`config.mk`:
```
export PLATFORM = asap7
export DESIGN_NAME = mux2to1_rr_arbiter
export DESIGN_NICKNAME = d
export VERILOG_FILES = /design/src/rtl/mux2to1_rr_pkg.sv /design/src/rtl/mux2to1.sv /design/src/rtl/mux2to1_vec.sv /design/src/rtl/mux2to1_rr_arbiter.sv
export SDC_FILE = /design/constraint.sdc
export NUM_CORES = 1
export LEC_CHECK = 0
export BUFFER_PORTS_ARGS = -buffer_cell BUFx2_ASAP7_75t_R
export CORE_AREA = 1.5 1.5 6.4 6.6
export CORNER = BC
export CTS_CLUSTER_DIAMETER = 10
export CTS_CLUSTER_SIZE = 28
export DETAILED_ROUTE_END_ITERATION = 10
export DIE_AREA = 0 0 7.9 8.1
export HOLD_SLACK_MARGIN = 6.0
export PLACE_DENSITY = 0.66
export SYNTH_ARGS = -nofsm -noshare
export SYNTH_HDL_FRONTEND = slang
export SYNTH_SLANG_ARGS = --single-unit
```
`constraint.sdc`:
```
# times in ps, capacitances in fF
create_clock -name clk -period 220 [get_ports clk]
set_input_delay 33 -clock clk [delete_from_list [all_inputs] [get_ports clk]]
set_output_delay 33 -clock clk [all_outputs]
set_load 2 [all_outputs]
```
`src/rtl/mux2to1_rr_pkg.sv`:
```
// Shared constants for the round-robin 2:1 mux arbiter.
// Select encoding follows the mux convention sel ? a : b.
package mux2to1_rr_pkg;

  localparam logic SEL_A = 1'b1;
  localparam logic SEL_B = 1'b0;

  localparam int unsigned WIDTH_DEFAULT = 8;

endpackage

```
`src/rtl/mux2to1.sv`:
```
// Single-bit 2:1 multiplexer: y = sel ? a : b.
module mux2to1 (
  input  logic a,
  input  logic b,
  input  logic sel,
  output logic y
);

  assign y = sel ? a : b;

endmodule

```
`src/rtl/mux2to1_vec.sv`:
```
// WIDTH-bit 2:1 mux built from one mux2to1 per bit, all sharing one select.
module mux2to1_vec
  import mux2to1_rr_pkg::*;
#(
  parameter int unsigned WIDTH = WIDTH_DEFAULT
) (
  input  logic [WIDTH-1:0] i_a,
  input  logic [WIDTH-1:0] i_b,
  input  logic             i_sel,
  output logic [WIDTH-1:0] o_y
);

  for (genvar i = 0; i < WIDTH; i++) begin : g_bit
    mux2to1 u_mux (
      .a   (i_a[i]),
      .b   (i_b[i]),
      .sel (i_sel),
      .y   (o_y[i])
    );
  end

endmodule

```
`src/rtl/mux2to1_rr_arbiter.sv`:
```
// Round-robin arbiter sharing one 2:1 data mux between two valid/ready requesters,
// with a single-entry output register towards the consumer.
module mux2to1_rr_arbiter
  import mux2to1_rr_pkg::*;
#(
  parameter int unsigned WIDTH = WIDTH_DEFAULT
) (
  input  logic             clk,
  input  logic             rst,
  input  logic             a_valid,
  output logic             a_ready,
  input  logic [WIDTH-1:0] a_data,
  input  logic             b_valid,
  output logic             b_ready,
  input  logic [WIDTH-1:0] b_data,
  output logic             y_valid,
  input  logic             y_ready,
  output logic [WIDTH-1:0] y_data,
  output logic             y_sel
);

  logic             r_y_valid;
  logic [WIDTH-1:0] r_y_data;
  logic             r_y_sel;
  logic             r_prio;

  logic             w_free;
  logic             w_gnt_a;
  logic             w_gnt_b;
  logic             w_gnt_any;
  logic             w_sel;
  logic [WIDTH-1:0] w_mux_data;

  // A draining register counts as free so beats can go back-to-back.
  assign w_free = !r_y_valid || y_ready;

  always_comb begin
    w_gnt_a = 1'b0;
    w_gnt_b = 1'b0;
    if (!rst && w_free) begin
      if (a_valid && b_valid) begin
        w_gnt_a = (r_prio == SEL_A);
        w_gnt_b = (r_prio == SEL_B);
      end else begin
        w_gnt_a = a_valid;
        w_gnt_b = b_valid;
      end
    end
  end

  assign w_gnt_any = w_gnt_a || w_gnt_b;
  assign w_sel     = w_gnt_a ? SEL_A : SEL_B;

  mux2to1_vec #(
    .WIDTH (WIDTH)
  ) u_mux_vec (
    .i_a   (a_data),
    .i_b   (b_data),
    .i_sel (w_sel),
    .o_y   (w_mux_data)
  );

  always_ff @(posedge clk) begin
    if (rst) begin
      r_y_valid <= 1'b0;
      r_y_data  <= '0;
      r_y_sel   <= SEL_B;
      r_prio    <= SEL_A;
    end else if (w_gnt_any) begin
      r_y_valid <= 1'b1;
      r_y_data  <= w_mux_data;
      r_y_sel   <= w_sel;
      r_prio    <= !w_sel;
    end else if (y_ready) begin
      // Data and select keep their last values once the beat is taken.
      r_y_valid <= 1'b0;
    end
  end

  assign a_ready = w_gnt_a;
  assign b_ready = w_gnt_b;
  assign y_valid = r_y_valid;
  assign y_data  = r_y_data;
  assign y_sel   = r_y_sel;

endmodule

```
[Word-level counts from Yosys, hierarchy flattened]
Index checks and enable logic that the tools add are counted.
Operators by class
  mux-type cells: 15
  bitwise gates (word level): 1
  reduce and logical (&&, ||, !) cells: 8
Operators by type and width (count)
  1-bit 2-to-1 mux: 15
  1-bit logical NOT: 3
  1-bit logical AND: 2
  1-bit logical OR: 2
  2-bit nonzero test: 1
  1-bit NOT: 1
Word-level totals
  bits in registers: 11
  output and inout bits: 12

[Depth between registers and ports, before layout]
Gate-level depths: netlist of run 1.
  depth in word-level cells: 6
  mapped depth: 6
  gate-level depth less buffers: 5

[By module]
From an unflattened synthesis of run 1, not the netlist that was laid out.
Second synthesis, totals
  cell total of the unflattened synthesis: 83
  area, all modules: 9.871 µm²
By module, submodules not included
  mux2to1_rr_arbiter: times used 1, cells an instance 59, area each 7.538 µm²
  mux2to1: times used 8, cells an instance 3, area each 0.292 µm²

[Worst setup path after synthesis of run 1]
Ideal clock, no wire load.
  path kind: reg2reg
  start point: register r_prio
  end point: register r_y_data[0] (netlist: y_data[0])
  library setup time: 15.0 ps
  arrival: 146.2 ps
  data required time: 205.0 ps
  path slack: 58.7 ps
  stages on the path, launching flop included: 7
  path buffers: 1
  cells stage by stage: DFFHQNx1 AND2x2 OR4x1 BUFx6f INVx8 AO21x1 OA21x2
On the way
  word-level cells in the longest chain between the ends: 4
  elaborated cells between the ends (all ways): 8
RTL lines
  from (decl): RTL line mux2to1_rr_arbiter.sv:25  | logic r_prio;
  from (signal assigned): RTL line mux2to1_rr_arbiter.sv:73  | r_prio <= !w_sel;
  1-bit 2-to-1 mux (*): RTL line mux2to1_rr_arbiter.sv:41  | if (a_valid && b_valid) begin
  1-bit 2-to-1 mux (*): RTL line mux2to1_rr_arbiter.sv:40  | if (!rst && w_free) begin
  net a_ready: RTL line mux2to1_rr_arbiter.sv:11  | output logic a_ready,
  1-bit 2-to-1 mux: RTL line mux2to1_rr_arbiter.sv:52  | assign w_sel = w_gnt_a ? SEL_A : SEL_B;
  1-bit 2-to-1 mux: RTL line mux2to1.sv:9  | assign y = sel ? a : b;
  to (signal assigned): RTL line mux2to1_rr_arbiter.sv:71  | r_y_data <= w_mux_data;
  to (decl): RTL line mux2to1_rr_arbiter.sv:23  | logic [WIDTH-1:0] r_y_data;
The timed path passes the listed nets; every way through them passes the cells marked *.
A chain may end at the register's enable or synchronous reset.

[Final worst setup path of run 1]
  start point: register r_prio
  end point: output port a_ready
On the way
  word-level cells in the longest chain between the ends: 2
RTL lines (RTL line)
  1-bit 2-to-1 mux: mux2to1_rr_arbiter.sv:41
  1-bit 2-to-1 mux: mux2to1_rr_arbiter.sv:40
  to (decl): mux2to1_rr_arbiter.sv:11
Every way passes these cells.

==> metrics, run 1 <==
Syn. warnings 1; clock buffer depth 2; sequential area share after synthesis 0.376; Hold Startpoint b_data[1]; M4 layer wire length in the routed design 15 µm; number of top-level pins 33; final instance area 12.1 µm²; crit-path max FO 9; DR WL M3 around 86 µm; remaining global-route overflow 0; Initial Util 0.361; DRT M2 WL 69 µm; Crit path max-delay family simple AND/OR/NAND/NOR gates; Total Power roughly 190 µW; CP arrival between 150 and 200 ps; crit path from r_prio$_SDFFE_PP1P_; Slew Limit Fails 0; flops & latches, synth 11; hpwl dp around 170 µm; Die ar. about 64 µm²; GR Util All Layers 0.0401; synthesized area per cell about 0.13 µm²; Synth Net Count 89; Endpoint, Worst Hold y_data[1]$_SDFFE_PP0P_; port buffer count 32; crit-path cells AND2x2 > OR4x2 > INVx8 > BUFx2; worst vdd ir about 4800 µV; CTS tree done; Final Cycle Share 0.971; Most used DFF post-synth DFFHQNx1; Die Y-Extent 8.10 µm; global-route wire length before repair approximately 320 µm; largest net degree at the start of global routing 10; final net count around 130; placed cell area between 10 and 15 µm²; cts bufs inserted 3; final hold slack 20.7 ps; clock slew at reported path FFs between 15 and 20 ps; Synth-to-Final Area Change 41.5%; TritonRoute pass-1 iters 3; Filler cells 140; top post-synthesis cells by area DFFHQNx1 (38%), OA21x2 (17%), AO221x2 (7.5%); Core Area around 24 µm²; flop2flop setup slack slightly above 50 ps; Mapped Cells between 60 and 70; worst clock skew between 1.5 and 2 ps; status finished clean; clk sink count 11; Hold Path Class in2reg; Worst path max stage delay 51 ps; count of final setup violators 0; pwr dens about 16000 nW/µm²; setup bufs post-CTS 0; Reg2Reg Depth 5; RSZ-0062 raised after global routing no; Tightest Pin Transition 43.6 ps; worst skew pair latency 29 ps; Setup crit start kind flip-flop; via count between 700 and 800; WL/cell roughly 1.4 µm; max-cap viol count 0; # rows 18; H-Tree Depth 1; Final GP Congestion about 0.47; Critical Path RT roughly 190 ps; via/cell ratio 5.17; most common cell in the synthesized netlist OA21x2; cell accounting for the most synthesized area DFFHQNx1; Critical R2R Capture y_data[6]$_SDFFE_PP0P_; final worst path period need ~210 ps; Worst Setup End Kind output port; critical path's slowest cell DFFHQNx1; uppermost layer routed M5; relative slew slack 0.864; layout cell share with drive strength beyond 1 0.641; Mapped Area around 8.5 µm²; top cell type's share of synthesized area 0.376; Die Wd 7.90 µm; Root Driver BUFx2; Routed WL approximately 200 µm; most frequent cells after synthesis OA21x2 (14), INVx1 (12), DFFHQNx1 (11); setup_tns 0 ps; Fmax 4680 MHz; Final Hold Fails 0; post-synth cell types 15; leakage between 6 and 7 nW; Crit Reg-Reg Startpoint r_prio$_SDFFE_PP1P_; vias in the first global route about 700; CP Buf/Inv Count 2; Detail Route Antenna Nets 0; n_diodes 0; drc violations 0; critical path class reg2out; async set or reset register ratio after synthesis 0; WHS Path Cells 2; DR iter-0 viols 28
logic make-up after synthesis:
family,count (synthesis),share of synthesized area
compound gates,30,0.390
buf+inv,15,0.103
simple gates,12,0.132
flops,11,0.376
area by class of cell:
type	instances	area (µm²)	share of cell area
Clock buffer	4	0.292	0.0242
Multi-Input combinational cell	42	4.46	0.370
Tap cell	36	1.05	0.0870
Inverter	14	0.729	0.0604
Timing Repair Buffer	32	2.33	0.193
Sequential cell	11	3.21	0.266
report_power, final:
group	leakage [nW]	total (mW)	switching, mW	internal, mW
clock	0.174	0.0493	0.0252	0.0241
sequential	1.75	0.0897	0.00504	0.0847
combinational	4.83	0.0552	0.0250	0.0302
total	6.75	0.194	0.0553	0.139
timing repair:
action	in CTS	in global routing
resized for setup	1	0
endpoints found under the setup margin	1	0
hold buffers	0	0
worst max path at each step:
stage | to | cells past startpoint | slack [ps]
2_1_floorplan | y_data[0]$_SDFFE_PP0P_ | 6 | 59
3_3_place_gp | a_ready | 4 | 34
3_5_place_dp | a_ready | 4 | 31
4_1_cts | a_ready | 4 | 7
5_1_grt | a_ready | 4 | 0.1
6_report | a_ready | 4 | 6
cells in the final DEF, fill, tap and decap left out:
master	instances
AO221x2	4
DFFHQNx1	11
NOR2x1	6
OA21x2	14
AO21x1	5
OR2x2	2
OAI21x1	3
OR4x2	1
INVx8	1
INVx1	12
AND2x2	2
NAND2x2	1
BUFx2	36
OA211x2	4
INVx2	1
metal layers:
| layer | GRT usage | vias up |
|---|---|---|
| M7 | 0 | - |
| M4 | 0.0153 | 23 |
| M3 | 0.0668 | 39 |
| M5 | 0.0397 | 0 |
| M2 | 0.0787 | 354 |
| M1 | - | 302 |
| M6 | 0 | 0 |
stage by stage:
stage / std cells / setup WS (ps) / utilization
after floorplan: 68 / 58.7 / -
after global placement: 135 / 34.3 / 0.498
after detailed placement: 135 / 31.4 / 0.498
after CTS: 139 / 6.55 / 0.511
after global routing: 139 / 0.128 / 0.511
final: 139 / 6.40 / 0.511
registers in the layout, summed over array words and instances (netlist names):
signal   cells
r_prio       1
y_sel        1
y_data       8
y_valid      1
Power figures use the tool's default switching activity.
==> run 2: changes to the inputs <==
--- a/config.mk
+++ b/config.mk
@@ -14,6 +14,7 @@
 export DIE_AREA = 0 0 7.9 8.1
 export HOLD_SLACK_MARGIN = 6.0
 export PLACE_DENSITY = 0.66
+export REMOVE_ABC_BUFFERS = 1
 export SYNTH_ARGS = -nofsm -noshare
 export SYNTH_HDL_FRONTEND = slang
 export SYNTH_SLANG_ARGS = --single-unit
==> metrics, run 2 (synthesized netlist as in run 1, its figures left out) <==
via/cell ratio 5.16 (-0.14%); Die Wd 7.90 µm (unchanged); n_diodes 0 (unchanged); # rows 18 (unchanged); Core Area 23.6 µm² (unchanged); layout cell share with drive strength beyond 1 0.641 (unchanged); Critical Path RT 187 ps (about the same); GR Util All Layers 0.0402 (+0.000135); Routed WL 193 µm (-2.5%); setup_tns 0 ps (unchanged); Critical R2R Capture y_data[5]$_SDFFE_PP0P_; Worst Setup End Kind output port; largest net degree at the start of global routing 10 (unchanged); Final GP Congestion 0.481 (+2.0%); Fmax 4670 MHz (-0.32%); Setup crit start kind flip-flop; Die Y-Extent 8.10 µm (unchanged); Crit. path cell count 4 (unchanged); most common cell after layout, fill and taps aside BUFx2; flop2flop setup slack 50 ps (about the same); WL/cell 1.39 µm (-2.5%); drc violations 0 (unchanged); relative slew slack 0.868 (+0.00383); critical path class reg2out; Slew Limit Fails 0 (unchanged); Crit path max-delay family simple AND/OR/NAND/NOR gates; Crit Reg-Reg Startpoint r_prio$_SDFFE_PP1P_; post-layout util 0.511 (unchanged); status finished clean; Root Driver BUFx2; port buffer count 32 (unchanged); vias in the first global route 706 (-1.8%); cts bufs inserted 3 (unchanged); critical path's slowest cell DFFHQNx1; crit-path cells AND2x2 > OR4x2 > INVx8 > BUFx2; Final Hold Fails 0 (unchanged); Detail Route Antenna Nets 0 (unchanged); clock slew at reported path FFs 16 ps (about the same); H-Tree Depth 1 (unchanged); worst skew pair latency 30 ps (about the same); Worst path max stage delay 51 ps (about the same); setup bufs post-CTS 0 (unchanged); Tightest Pin Transition 42.3 ps (-1.22 ps); clock buffer depth 2 (unchanged); final worst path period need 214 ps (+0.690 ps); CTS tree done; CP Capture Point a_ready; RSZ-0062 raised after global routing no; pwr dens 16100 nW/µm² (+0.11%); Hold Path Class in2reg; Final Cycle Share 0.974 (+0.00313); crit path from r_prio$_SDFFE_PP1P_; Die ar. 64.0 µm² (unchanged); TritonRoute pass-1 iters 3 (unchanged); clk sink count 11 (unchanged); Reg2Reg Depth 5 (unchanged); leakage 6.75 nW (unchanged); hpwl dp 164 µm (-2.9%); Synth-to-Final Area Change 41.5% (unchanged); DR iter-0 viols 14 (-50%); via count 717 (-0.14%); Initial Util 0.361 (unchanged); worst clock skew 1.68 ps (-0.0150 ps); remaining global-route overflow 0 (unchanged); count of final setup violators 0 (unchanged); crit-path max FO 9 (unchanged); most frequent cells in the layout BUFx2 (36), OA21x2 (14), INVx1 (12); final net count 125 (unchanged); number of top-level pins 33 (unchanged); CP Buf/Inv Count 2 (unchanged); global-route wire length before repair 317 µm (-1.6%); max FFs per register 8 (unchanged); CP arrival 181 ps (about the same); max-cap viol count 0 (unchanged); worst vdd ir 4770 µV (-0.93%)
==> run 2: cell counts in the layout (fill, tap and decap cells not counted) <==
Identical to the previous run, type by type.
==> run 2: metal layers <==
metal	routed length, µm	part of all wire	vias up	GRT usage
M1	-	-	302	-
M2	65	0.34	349	0.0747
M3	82	0.42	41	0.0706
M4	18	0.093	25	0.0140
M5	27	0.14	0	0.0410
M6	0	0	0	0
M7	0	0	-	0
==> run 2: how the worst min path moves through the flow <==
stage	startpoint	to	slack, ps	cells past startpoint
2_1_floorplan	y_sel$_SDFFE_PP0P_	y_sel$_SDFFE_PP0P_	34	1
3_3_place_gp	y_sel$_SDFFE_PP0P_	y_sel$_SDFFE_PP0P_	35	1
3_5_place_dp	y_sel$_SDFFE_PP0P_	y_sel$_SDFFE_PP0P_	35	1
4_1_cts	b_data[1]	y_data[1]$_SDFFE_PP0P_	20	2
5_1_grt	b_data[1]	y_data[1]$_SDFFE_PP0P_	19	2
6_report	b_data[1]	y_data[1]$_SDFFE_PP0P_	20	2
==> run 2: where the power goes <==
group | leakage, nW | switching (mW) | internal (mW)
clock | 0.174 | 0.0257 | 0.0241
sequential | 1.75 | 0.00487 | 0.0847
combinational | 4.83 | 0.0249 | 0.0302
total | 6.75 | 0.0555 | 0.139
==> run 2: cell type report <==
type	instances	area [µm²]
clock buffers	4	0.292
fillers	143	11.5
inverters	14	0.729
multi-input cells	42	4.46
flip-flops and latches	11	3.21
well taps	36	1.05
repair buffers	32	2.33
==> run 2: per-stage QoR <==
| step | area [µm²] | instances | total power [mW] | setup WS (ps) | hold WS [ps] |
|---|---|---|---|---|---|
| after floorplan | 8.38 | 67 | 0.128 | 46.2 | 34.2 |
| after global placement | 11.8 | 135 | 0.148 | 34.6 | 35.1 |
| after detailed placement | 11.8 | 135 | 0.148 | 32.1 | 35.5 |
| after CTS | 12.1 | 139 | 0.196 | 6.11 | 19.5 |
| after global routing | 12.1 | 139 | 0.202 | 0.296 | 18.5 |
| final | 12.1 | 139 | 0.195 | 5.71 | 20.4 |
==> run 2: worst reg2reg max path: cells and delay by family (launching register included) <==
family / cells / stage delay [ps]
flip-flops: 1 / 51
AND/OR/NAND/NOR: 2 / 70
buffers and inverters: 1 / 14
AO/OA/AOI/OAI: 2 / 28
==> run 2: timing repair <==
item	CTS	global route
gates resized for setup	1	0
hold buffers	0	0
setup endpoints to repair	1	0
==> run 3: changes to the inputs <==
--- a/config.mk
+++ b/config.mk
@@ -13,8 +13,7 @@
 export DETAILED_ROUTE_END_ITERATION = 10
 export DIE_AREA = 0 0 7.9 8.1
 export HOLD_SLACK_MARGIN = 6.0
-export PLACE_DENSITY = 0.66
-export REMOVE_ABC_BUFFERS = 1
+export PLACE_DENSITY = 0.63
 export SYNTH_ARGS = -nofsm -noshare
 export SYNTH_HDL_FRONTEND = slang
 export SYNTH_SLANG_ARGS = --single-unit
==> metrics, run 3 (synthesized netlist as in run 1, its figures left out) <==
status finished clean; global-route wire length before repair 302 µm (-4.7%); hpwl dp 166 µm (+1.5%); worst vdd ir 3960 µV (-17%); Root Driver BUFx2; CP Buf/Inv Count 2 (unchanged); most common cell after layout, fill and taps aside BUFx2; final hold slack 20.6 ps (+0.118 ps); clock slew at reported path FFs 16 ps (about the same); most frequent cells in the layout BUFx2 (36), OA21x2 (14), INVx1 (12); Final Hold Fails 0 (unchanged); post-CTS sizing 1 (unchanged); layout cell share with drive strength beyond 1 0.641 (unchanged); Initial Util 0.361 (unchanged); final net count 125 (unchanged); crit-path cells AND2x2 > OR4x2 > INVx8 > BUFx2; vias in the first global route 712 (+0.85%); worst skew pair latency 29 ps (about the same); Slew Limit Fails 0 (unchanged); TritonRoute pass-1 iters 3 (unchanged); Worst path max stage delay 51 ps (about the same); H-Tree Depth 1 (unchanged); Internal 139 µW (about the same); clock share of power 0.256 (about the same); Crit. path cell count 4 (unchanged); Detail Route Antenna Nets 0 (unchanged); CTS tree done; pwr dens 16100 nW/µm² (about the same); WHS Path Cells 2 (unchanged); clock buffer depth 2 (unchanged); Crit path max-delay family simple AND/OR/NAND/NOR gates; Psw 55.5 µW (about the same); RSZ-0062 raised after global routing no; crit-path max FO 9 (unchanged); CP arrival 181 ps (about the same); Seq pwr share 0.461 (about the same); relative slew slack 0.864 (-0.00371); # rows 18 (unchanged); Die Wd 7.90 µm (unchanged); Tightest Pin Transition 43.5 ps (+1.19 ps); Die Y-Extent 8.10 µm (unchanged); number of top-level pins 33 (unchanged); Synth-to-Final Area Change 41.5% (unchanged); GR Util All Layers 0.0379 (-0.00236); WL/cell 1.37 µm (-1.0%); setup_tns 0 ps (unchanged); port buffer count 32 (unchanged); Final GP Congestion 0.506 (+5.2%); worst clock skew 1.62 ps (-0.0649 ps); Core Area 23.6 µm² (unchanged); max FFs per register 8 (unchanged); largest net degree at the start of global routing 10 (unchanged); via/cell ratio 5.03 (-2.5%); cts bufs inserted 3 (unchanged); leakage 6.75 nW (unchanged); Fmax 4670 MHz (+0.13%); Hold Path Class in2reg; Die ar. 64.0 µm² (unchanged); Critical Path RT 187 ps (about the same); CTS Hold Buffers Added 0 (unchanged); DR iter-0 viols 30 (+16); n_diodes 0 (unchanged); Final Cycle Share 0.973 (-0.00130); count of final setup violators 0 (unchanged); clk sink count 11 (unchanged); final worst path period need 214 ps (-0.287 ps); combinational power share 0.283 (about the same); Sw Ratio 0.285 (about the same); critical path's slowest cell DFFHQNx1; Setup crit start kind flip-flop; drc violations 0 (unchanged); via count 699 (-2.5%); Reg2Reg Depth 5 (unchanged); Routed WL 191 µm (-1.0%); critical path class reg2out; setup bufs post-CTS 0 (unchanged); remaining global-route overflow 0 (unchanged); Worst Setup End Kind output port; max-cap viol count 0 (unchanged)
-- run 3: layout make-up --
class,instances,area [µm²]
fill,146,11.5
multi-input combinational,42,4.46
sequential,11,3.21
timing repair buffer,32,2.33
tap,36,1.05
inverter,14,0.729
clock buffer,4,0.292
-- run 3: worst register-to-register path: stages, from the launching register on --
cell	delay [ps]
DFFHQNx1	51
AND2x2	23
OR4x2	46
INVx8	14
AO21x1	13
OA21x2	15
-- run 3: per-layer routing --
layer	vias up	track usage	wire [µm]
M5	0	0.0327	24
M2	332	0.0688	66
M4	24	0.0247	20
M7	-	0	0
M6	0	0	0
M1	302	-	-
M3	41	0.0639	79
-- run 3: power by group through the flow --
stage	Clock, mW	Sequential, mW	Combinational (mW)
6_report	0.0498	0.0896	0.0551
5_1_grt	0.0542	0.0899	0.0577
4_1_cts	0.0508	0.0897	0.0557
3_5_place_dp	0	0.0922	0.0557
3_3_place_gp	0	0.0919	0.0558
2_1_floorplan	0	0.0917	0.0375
-- run 3: metrics by stage --
stage               power (mW)  instances  setup slack [ps]  area [µm²]  utilization
floorplan                0.129         68              58.7        8.53            -
global placement         0.148        135              33.7        11.8        0.498
detailed placement       0.148        135              31.9        11.8        0.498
CTS                      0.196        139              6.56        12.1        0.511
global route             0.202        139             0.279        12.1        0.511
finish                   0.195        139              6.00        12.1        0.511
-- run 3: path summary, 6_finish.rpt --
| path | startpoint | end | slack [ps] |
|---|---|---|---|
| worst max register to register | r_prio$_SDFFE_PP1P_ | y_data[0]$_SDFFE_PP0P_ | 51 |
| worst min-delay path | b_data[7] | y_data[7]$_SDFFE_PP0P_ | 21 |
| worst min register to register | y_sel$_SDFFE_PP0P_ | y_sel$_SDFFE_PP0P_ | 35 |
| worst max-delay path | r_prio$_SDFFE_PP1P_ | a_ready | 6 |
